$ cat config.mk
export PLATFORM = asap7
export DESIGN_NAME = mem_initiator
export DESIGN_NICKNAME = d
export VERILOG_FILES = /design/src/rtl/cpu_mem_pkg.sv /design/src/rtl/mem_arbiter.sv /design/src/rtl/mem_initiator.sv
export SDC_FILE = /design/constraint.sdc
export NUM_CORES = 1
export LEC_CHECK = 0
export BUFFER_PORTS_ARGS = -buffer_cell BUFx2_ASAP7_75t_R
export CORE_MARGIN = 0.75
export CORE_UTILIZATION = 56
export CORNER = BC
export CTS_CLUSTER_DIAMETER = 15
export DETAILED_ROUTE_END_ITERATION = 6
export GPL_TIMING_DRIVEN = 1
export PLACE_DENSITY_LB_ADDON = 0.2
export SLEW_MARGIN = 15
export SYNTH_ARGS = -nofsm -noshare
export SYNTH_HDL_FRONTEND = slang
export SYNTH_SLANG_ARGS = --single-unit
export TNS_END_PERCENT = 10
$ cat constraint.sdc
# times in ps, capacitances in fF
create_clock -name I_clk -period 310 [get_ports I_clk]
set_clock_uncertainty 5 [all_clocks]
set_input_delay 0 -clock I_clk [delete_from_list [all_inputs] [get_ports I_clk]]
set_output_delay 0 -clock I_clk [all_outputs]
set_load 2 [all_outputs]
$ cat src/rtl/cpu_mem_pkg.sv
// cpu_mem_pkg: shared encodings, FSM state type and RAM limit for the memory initiator
package cpu_mem_pkg;
  localparam logic [1:0] SIZE_BYTE = 2'd1;
  localparam logic [1:0] SIZE_WORD = 2'd2;
  localparam logic [15:0] ADDR_LIMIT_DEFAULT = 16'h0800;
  typedef enum logic [1:0] {IDLE, ISSUE, CAPTURE} state_t;
endpackage

$ cat src/rtl/mem_arbiter.sv
// mem_arbiter: data-priority arbiter that yields to a pending fetch after a data grant
module mem_arbiter (
  input  logic if_req,
  input  logic d_req,
  input  logic last_d,
  output logic gnt_v,
  output logic gnt_d
);
  assign gnt_v = if_req | d_req;
  assign gnt_d = d_req & ~(last_d & if_req);
endmodule

$ cat src/rtl/mem_initiator.sv
// mem_initiator: arbitrates fetch and data ports onto a single-port RAM with 3-cycle accesses
module mem_initiator
  import cpu_mem_pkg::*;
#(
  parameter logic [15:0] ADDR_LIMIT = ADDR_LIMIT_DEFAULT
) (
  input  logic        I_clk,
  input  logic        I_reset_n,
  input  logic        I_if_req,
  input  logic [15:0] I_if_addr,
  output logic        O_if_ack,
  output logic [15:0] O_if_data,
  output logic        O_if_err,
  input  logic        I_d_req,
  input  logic        I_d_write,
  input  logic [1:0]  I_d_size,
  input  logic        I_d_signed,
  input  logic [15:0] I_d_addr,
  input  logic [15:0] I_d_wdata,
  output logic        O_d_ack,
  output logic [15:0] O_d_rdata,
  output logic        O_d_err,
  output logic        O_ram_enable,
  output logic        O_ram_write,
  output logic [1:0]  O_ram_size,
  output logic [15:0] O_ram_addr,
  output logic [15:0] O_ram_data,
  input  logic [15:0] I_ram_data
);
  state_t state;
  logic last_d, cur_d, cur_err, cur_signed;
  logic gnt_v, gnt_d, d_bad, if_bad, req_err;
  logic [15:0] load_data;
  mem_arbiter u_arb (
    .if_req(I_if_req & ~O_if_ack),
    .d_req (I_d_req & ~O_d_ack),
    .last_d(last_d),
    .gnt_v (gnt_v),
    .gnt_d (gnt_d)
  );
  assign d_bad = (I_d_addr >= ADDR_LIMIT) || (I_d_size != SIZE_BYTE && I_d_size != SIZE_WORD);
  assign if_bad = I_if_addr >= ADDR_LIMIT;
  assign req_err = gnt_d ? d_bad : if_bad;
  assign load_data = (O_ram_size == SIZE_BYTE) ? {{8{cur_signed & I_ram_data[7]}}, I_ram_data[7:0]} : I_ram_data;
  // RAM-side registers keep the granted request's attributes for the capture step
  always_ff @(posedge I_clk or negedge I_reset_n) begin
    if (!I_reset_n) begin
      state        <= IDLE;
      last_d       <= 1'b0;
      cur_d        <= 1'b0;
      cur_err      <= 1'b0;
      cur_signed   <= 1'b0;
      O_if_ack     <= 1'b0;
      O_if_data    <= 16'h0;
      O_if_err     <= 1'b0;
      O_d_ack      <= 1'b0;
      O_d_rdata    <= 16'h0;
      O_d_err      <= 1'b0;
      O_ram_enable <= 1'b0;
      O_ram_write  <= 1'b0;
      O_ram_size   <= 2'd0;
      O_ram_addr   <= 16'h0;
      O_ram_data   <= 16'h0;
    end else begin
      O_if_ack <= 1'b0;
      O_if_err <= 1'b0;
      O_d_ack  <= 1'b0;
      O_d_err  <= 1'b0;
      case (state)
        IDLE: if (gnt_v) begin
          cur_d        <= gnt_d;
          last_d       <= gnt_d;
          cur_err      <= req_err;
          cur_signed   <= I_d_signed;
          O_ram_enable <= ~req_err;
          O_ram_write  <= gnt_d & I_d_write;
          O_ram_size   <= gnt_d ? I_d_size : SIZE_WORD;
          O_ram_addr   <= gnt_d ? I_d_addr : I_if_addr;
          O_ram_data   <= gnt_d ? I_d_wdata : 16'h0;
          state        <= ISSUE;
        end
        ISSUE: begin
          O_ram_enable <= 1'b0;
          state        <= CAPTURE;
        end
        CAPTURE: begin
          if (cur_d) begin
            O_d_ack <= 1'b1;
            O_d_err <= cur_err;
            if (cur_err) O_d_rdata <= 16'h0;
            else if (!O_ram_write) O_d_rdata <= load_data;
          end else begin
            O_if_ack  <= 1'b1;
            O_if_err  <= cur_err;
            O_if_data <= cur_err ? 16'h0 : I_ram_data;
          end
          state <= IDLE;
        end
        default: state <= IDLE;
      endcase
    end
  end
endmodule

==> reports/summary.txt, run 1 <==
====================================================================================================
Startpoint Class                                                                                flop
Total length of routed wires                                                                1.581 mm
Setup bufs post-CTS                                                                                0
Power density over the cells                                                            20290 nW/µm²
M3 WL                                                                                         846 µm
Wire length of the first global-routing pass                                                2.218 mm
TritonCTS clock tree                                                                            done
Source-to-sink clock delay at the later pin of the worst-skew pair                             49 ps
Total Routing Usage GR                                                                        12.77%
Max-slew violation count                                                                           0
CP Class                                                                                  reg -> reg
Outcome                                                                                 finished with violations
Largest net degree at the start of global routing                                                 78
Number of buffers and inverters on the critical path                                               4
Number of nets at the end of the flow                                                            844
M4 WL                                                                                         213 µm
Post-route M2 wirelength                                                                      447 µm
Count of port buffers added during placement                                                     143
Syn Area/Cell                                                                             0.1455 µm²
DRC marker count from the first detailed-route iteration                                         125
Peak VDD IR                                                                                  7138 µV
Number of global-route vias before repair                                                       4897
CTS buffer count                                                                                   9
Area of the die                                                                            131.4 µm²
Final critical-path required period                                                         252.2 ps
Number of detailed-route iterations in the first pass                                              3
Transition time at the pin with the least slew margin                                       281.0 ps
Cell leakage power                                                                          40.31 nW
Number of cell rows                                                                               36
CP max stage cell                                                                              OR3x1
Reg2Reg Capture Point                                                                   O_if_data[4]
Final hold viol count                                                                              8
Register area share after synthesis                                                           52.50%
Height of the die                                                                           11.46 µm
Sink count of the clock tree                                                                      77
Clock-pin slew reported for the worst setup and hold paths after clock tree synthesis          32 ps
Top-level port count                                                                             144
Final setup vio count                                                                              0
Horizontal extent of the die                                                                11.46 µm
Count of yosys warnings during synthesis                                                           1
Period utilization                                                                            81.36%
RR Startpoint                                                                                  cur_d
Post-route antenna net violation count                                                             0
Synthesized netlist cell count                                                                   382
WP data required                                                                              339 ps
Violations in the final reports                                                          hold timing
Footprint of the multi-input gates                                                         20.48 µm²
Leftover overflow at the end of global routing                                                     0
Overall via count from detail_route                                                             5438
Setup total negative slack                                                                      0 ps
Total of max-cap violations                                                                        0
Post-layout worst setup margin                                                              57.80 ps
Area delta synth->final                                                                       51.48%
Number of cells upsized or downsized after cts                                                     0
Clock Path Buffers                                                                                 2
Share of post-route cells with drive strength above 1                                         50.32%
Post-placement setup slack                                                                  79.36 ps
CP peak stage delay                                                                            59 ps
Worst hold slack after final layout                                                        -4.249 ps
Capturing element type of the critical path                                                     flop
Worst path top cell family by delay                                                     buffers and inverters
Number of levels in the clock H-tree                                                               3
Hold-fix buffers, CTS                                                                            136
Data arrival time at the worst-slack endpoint                                                 282 ps
Sequential cell area in the final layout                                                   29.19 µm²
Ordered cell list for the critical path                                                 BUFx3 > INVx1 > OR3x1 > INVx3 > AND3x1 > BUFx2 > AO21x1
Antenna cell count                                                                                 0
R2r setup slk                                                                                  58 ps
Highest achievable clock rate                                                               3965 MHz
Vias/cell                                                                                      6.405
Startpoint of the worst setup timing path                                                      cur_d
Placed wire-length estimate                                                                 883.7 µm
Path class of the lowest-slack min-delay path                                            in -> async
Core box area                                                                              96.58 µm²
Clk Tree Root Cell                                                                             BUFx2
Fill cell instance count of the final layout                                                     356
RSZ-0062 raised after global routing                                                              no
Synth unique cells                                                                                34
Worst slew margin relative to its limit                                                       12.20%
Post-DR wirelength/cell                                                                     1.862 µm
Count of unresolved DRC violations after routing                                                   0
Critical-path maximum fanout                                                                      21
Starting density of the core                                                                  57.56%
FF+latch count, synth                                                                             77
Post-Syn Area                                                                              55.59 µm²
Placer congestion estimate                                                                    0.5250
Cells on worst reg2reg path                                                                        7
====================================================================================================
## worst max-delay path by stage
stage | to | cells after the start
3_3_place_gp | O_if_data[15] | 6
6_report | O_if_data[4] | 7
5_1_grt | O_if_data[6] | 7
3_5_place_dp | O_if_data[14] | 6
4_1_cts | O_if_data[5] | 7
2_1_floorplan | O_if_data[8] | 6
## worst register-to-register path, delay by kind of cell, from the launching register on
kind            cells  stage delay (ps)
compound gates      1               11
buf+inv             4               98
simple gates        2               80
flops               1               45
## kinds of logic (layout without fill, tap and decap cells)
logic type,after synthesis,count (layout),share of synthesized area [%]
AO/OA/AOI/OAI,140,140,26.38
buffers and inverters,105,424,10.57
flip-flops,77,77,52.50
AND/OR/NAND/NOR,58,58,10.18
other,1,77,0.07868
XOR/XNOR,1,1,0.2885
## synth_stat cells, drive strengths merged
cell type | count | area share (%)
AND2 | 5 | 0.89
AND3 | 7 | 1.1
AND4 | 8 | 1.5
AND5 | 7 | 1.5
AO21 | 65 | 10
AO22 | 27 | 6.4
AO32 | 1 | 0.21
AOI21 | 9 | 1.9
AOI211 | 1 | 0.31
AOI22 | 1 | 0.26
BUF | 25 | 4.0
DFFASRHQN | 77 | 53
INV | 80 | 6.6
NAND2 | 15 | 2.6
NOR2 | 11 | 1.7
OA21 | 17 | 3.1
OA211 | 17 | 3.6
OAI21 | 2 | 0.42
OR3 | 2 | 0.34
OR4 | 1 | 0.18
OR5 | 2 | 0.42
TIEHI | 1 | 0.079
XNOR2 | 1 | 0.29
## layout make-up
cell class	count	share of cell area [%]
clock buffers	10	0.9868
clock inverters	6	0.6579
inverters	80	4.328
multi-input cells	199	24.32
flip-flops and latches	77	34.66
well taps	72	2.493
tie cells	77	3.999
repair buffers	328	28.55
## registers in the layout, indices dropped and copies added, names as in the netlist
signal	count
O_d_ack	1
O_d_rdata	16
O_ram_write	1
O_if_ack	1
state	2
O_d_err	1
cur_err	1
cur_d	1
O_ram_enable	1
O_ram_data	16
O_ram_size	2
O_if_data	16
cur_signed	1
O_if_err	1
O_ram_addr	16
## power breakdown
part           switching, mW  leakage [nW]  internal [mW]  total (mW)
registers             0.0828          8.50          0.502       0.585
logic                  0.467          30.8          0.440       0.907
clock network          0.148         0.968         0.0689       0.217
## per-stage QoR
step           cells  util [%]  instance area [µm²]  hold WS, ps  total power, mW
5_1_grt          849     87.20                84.21     -0.05061            1.757
3_3_place_gp     653     72.18                69.71        8.457            1.343
4_1_cts          805     83.88                81.01       -28.39            1.656
3_5_place_dp     653     72.18                69.71        8.641            1.355
6_report         849     87.20                84.21       -4.249            1.709
2_1_floorplan    458         -                58.92       -21.90            1.178
## per-layer routing
metal | vias to the layer above | GRT usage [%] | part of all wire (%)
M3 | 533 | 27.80 | 54
M2 | 2813 | 26.28 | 28
M5 | 0 | 4.585 | 4.6
M6 | 0 | 0 | 0
M4 | 104 | 3.729 | 13
M1 | 1988 | - | -
M7 | - | 0 | 0
## layout by cell type (no fill, tap or decap), drive strengths merged
master / count
AND5: 7
OR3: 2
INV: 86
OR5: 2
NAND2: 15
OAI21: 2
TIEHI: 77
AND3: 7
AO21: 65
AOI22: 1
XNOR2: 1
AO32: 1
AO22: 27
AND2: 5
NOR2: 11
AND4: 8
DFFASRHQN: 77
AOI21: 9
OA21: 17
AOI211: 1
BUF: 338
OA211: 17
OR4: 1
No activity file was read; power rests on OpenSTA's default activity.
==> inputs of run 2 (changes only) <==
--- a/config.mk
+++ b/config.mk
@@ -7,7 +7,7 @@
 export LEC_CHECK = 0
 export BUFFER_PORTS_ARGS = -buffer_cell BUFx2_ASAP7_75t_R
 export CORE_MARGIN = 0.75
-export CORE_UTILIZATION = 56
+export CORE_UTILIZATION = 52
 export CORNER = BC
 export CTS_CLUSTER_DIAMETER = 15
 export DETAILED_ROUTE_END_ITERATION = 6
==> constraint.sdc (replaced) <==
# times in ps, capacitances in fF
create_clock -name I_clk -period 243 [get_ports I_clk]
set_clock_uncertainty 5 [all_clocks]
set_input_delay 0 -clock I_clk [delete_from_list [all_inputs] [get_ports I_clk]]
set_output_delay 0 -clock I_clk [all_outputs]
set_load 2 [all_outputs]
==> reports/summary.txt, run 2 (same netlist as run 1, synthesis figures left out) <==
====================================================================================================
WP data required                                                                              273 ps   -67 ps
Horizontal extent of the die                                                                11.84 µm   +3.3%
Placed wire-length estimate                                                                 896.3 µm   +1.4%
Number of detailed-route iterations in the first pass                                              4   +1
Clock Path Buffers                                                                                 2   unchanged
Reg2Reg Capture Point                                                                   O_ram_addr[11]
Area of the die                                                                            140.2 µm²   +6.7%
Largest net degree at the start of global routing                                                 78   unchanged
Endpoint of the worst hold path                                                         O_ram_enable
Count of unresolved DRC violations after routing                                                   0   unchanged
Wire length of the first global-routing pass                                                2.170 mm   -2.2%
Setup total negative slack                                                                      0 ps   unchanged
Critical-path maximum fanout                                                                      16   -24%
Cell count of the worst hold path                                                                  6
Top-level port count                                                                             144   unchanged
Number of global-route vias before repair                                                       4880   -0.35%
Sequential cell area in the final layout                                                   29.19 µm²   unchanged
TritonCTS clock tree                                                                            done
Count of port buffers added during placement                                                     143   unchanged
Total length of routed wires                                                                1.498 mm   -5.2%
Highest achievable clock rate                                                               4631 MHz   +17%
Overall via count from detail_route                                                             5434   -0.074%
Number of cell rows                                                                               38   +5.6%
Number of nets at the end of the flow                                                            859   +1.8%
Switch share                                                                                  38.73%   -2.1 points
Placer congestion estimate                                                                    0.5473   +4.2%
Period utilization                                                                            88.87%   +7.5 points
Area delta synth->final                                                                       55.62%
Total of max-cap violations                                                                        0   unchanged
CP Class                                                                                  reg -> reg
Combinational cell fraction of total power                                                     52.5%   -0.6 points
Clk Tree Root Cell                                                                             BUFx2
Startpoint Class                                                                                flop
Instance area after placement                                                              70.32 µm²   +0.88%
Capturing element type of the critical path                                                     flop
Share of post-route cells with drive strength above 1                                         51.26%   +0.94 points
Starting density of the core                                                                  52.54%   -5.0 points
Antenna cell count                                                                                 0   unchanged
CTS buffer count                                                                                   9   unchanged
Number of levels in the clock H-tree                                                               3   unchanged
Post-DR wirelength/cell                                                                     1.726 µm   -7.3%
Path class of the lowest-slack min-delay path                                              in -> reg
Outcome                                                                                 finished clean
Post-route antenna net violation count                                                             0   unchanged
RSZ-0062 raised after global routing                                                              no
Max-slew violation count                                                                           0   unchanged
Leftover overflow at the end of global routing                                                     0   unchanged
Height of the die                                                                           11.84 µm   +3.3%
DRC marker count from the first detailed-route iteration                                         141   +13%
Footprint of the multi-input gates                                                         20.48 µm²   unchanged
Share of total power in sequential cells                                                       32.1%   -2.1 points
Fill cell instance count of the final layout                                                     485   +36%
Core box area                                                                              105.8 µm²   +9.6%
Leading cell type in the layout, fill and taps excluded                                        BUFx2
Worst slew margin relative to its limit                                                       73.30%   +61 points
P_int                                                                                       1.382 mW   +37%
Power density over the cells                                                            26070 nW/µm²   +28%
Cell leakage power                                                                          42.34 nW   +5.0%
Overall power after layout                                                                  2.255 mW   +32%
Final setup vio count                                                                              0   unchanged
Source-to-sink clock delay at the later pin of the worst-skew pair                             50 ps   about the same
Final core utilization                                                                        81.76%   -5.4 points
Final hold viol count                                                                              0   -8
Data arrival time at the worst-slack endpoint                                                 246 ps   -36 ps
Sink count of the clock tree                                                                      77   unchanged
Most used cells in the layout excluding fill and tap cells                              BUFx2 (340), DFFASRHQNx1 (77), TIEHIx1 (77)
Number of cells upsized or downsized after cts                                                     0   unchanged
RR Startpoint                                                                               O_if_ack
Clock-pin slew reported for the worst setup and hold paths after clock tree synthesis          29 ps   -3 ps
Vias/cell                                                                                      6.260   -2.3%
Startpoint of the worst hold path                                                       I_if_addr[14]
Final critical-path required period                                                         215.9 ps   -36.25 ps
R2r setup slk                                                                                  27 ps   -31 ps
Total Routing Usage GR                                                                        12.00%   -0.77 points
Net switching power figure                                                                 0.8735 mW   +25%
Peak VDD IR                                                                                  9905 µV   +39%
Placed cell count                                                                                662   +1.4%
Transition time at the pin with the least slew margin                                       85.44 ps   -195.5 ps
Post-route standard cell area excluding fillers                                            86.52 µm²   +2.7%
Cells on worst reg2reg path                                                                        6   -1
Non-Filler Instances                                                                             868   +2.2%
Part of the total power dissipated in the clock network                                        15.4%   +2.7 points
====================================================================================================
[run 2: worst max-delay path by stage]
stage / from / to
finish: O_if_ack / O_ram_addr[11]
global route: O_if_ack / O_ram_addr[12]
CTS: O_if_ack / O_ram_addr[8]
detailed placement: O_if_ack / O_ram_addr[0]
global placement: O_if_ack / O_ram_addr[5]
floorplan: cur_d / O_if_data[8]
[run 2: through the flow]
step                hold slack [ps]  setup WS, ps
floorplan                    -21.90         75.69
global placement              8.513         53.82
detailed placement            8.772         48.30
CTS                          -27.77         30.75
global route                -0.3853         22.96
finish                        1.619         27.05
[run 2: worst max-delay path: stages (launching register included)]
cell and delay, ps:
DFFASRHQNx1 50, NAND2x1 25, BUFx3 27, OAI21x1 42, AO21x1 23, BUFx2 13
OA21x2 14
[run 2: routing by layer]
layer / up-vias / global-route usage (%) / wire [µm]
M1: 2018 / - / -
M2: 2779 / 26.32 / 454
M7: - / 0 / 0
M5: 0 / 4.011 / 72
M4: 99 / 4.305 / 210
M6: 0 / 0 / 0
M3: 538 / 24.57 / 760
[run 2: timing repair]
item | CTS | global route
setup buffers | 0 | 0
hold buffers | 136 | 52
hold endpoints to repair | 147 | 37
[run 2: final cells by class]
class                           count  area share [%]
Clock inverter                      3          0.3033
Sequential cell                    77           33.74
Tap cell                           76           2.562
Inverter                           80           4.213
Tie cell                           77           3.893
Clock buffer                       13           1.837
Multi-Input combinational cell    199           23.68
Timing Repair Buffer              343           29.78
[run 2: power groups by stage]
stage | Combinational [mW] | Sequential (mW) | Clock [mW]
finish | 1.18 | 0.725 | 0.347
global route | 1.23 | 0.734 | 0.361
CTS | 1.13 | 0.723 | 0.342
detailed placement | 1.00 | 0.737 | 0
global placement | 0.992 | 0.734 | 0
floorplan | 0.792 | 0.712 | 0
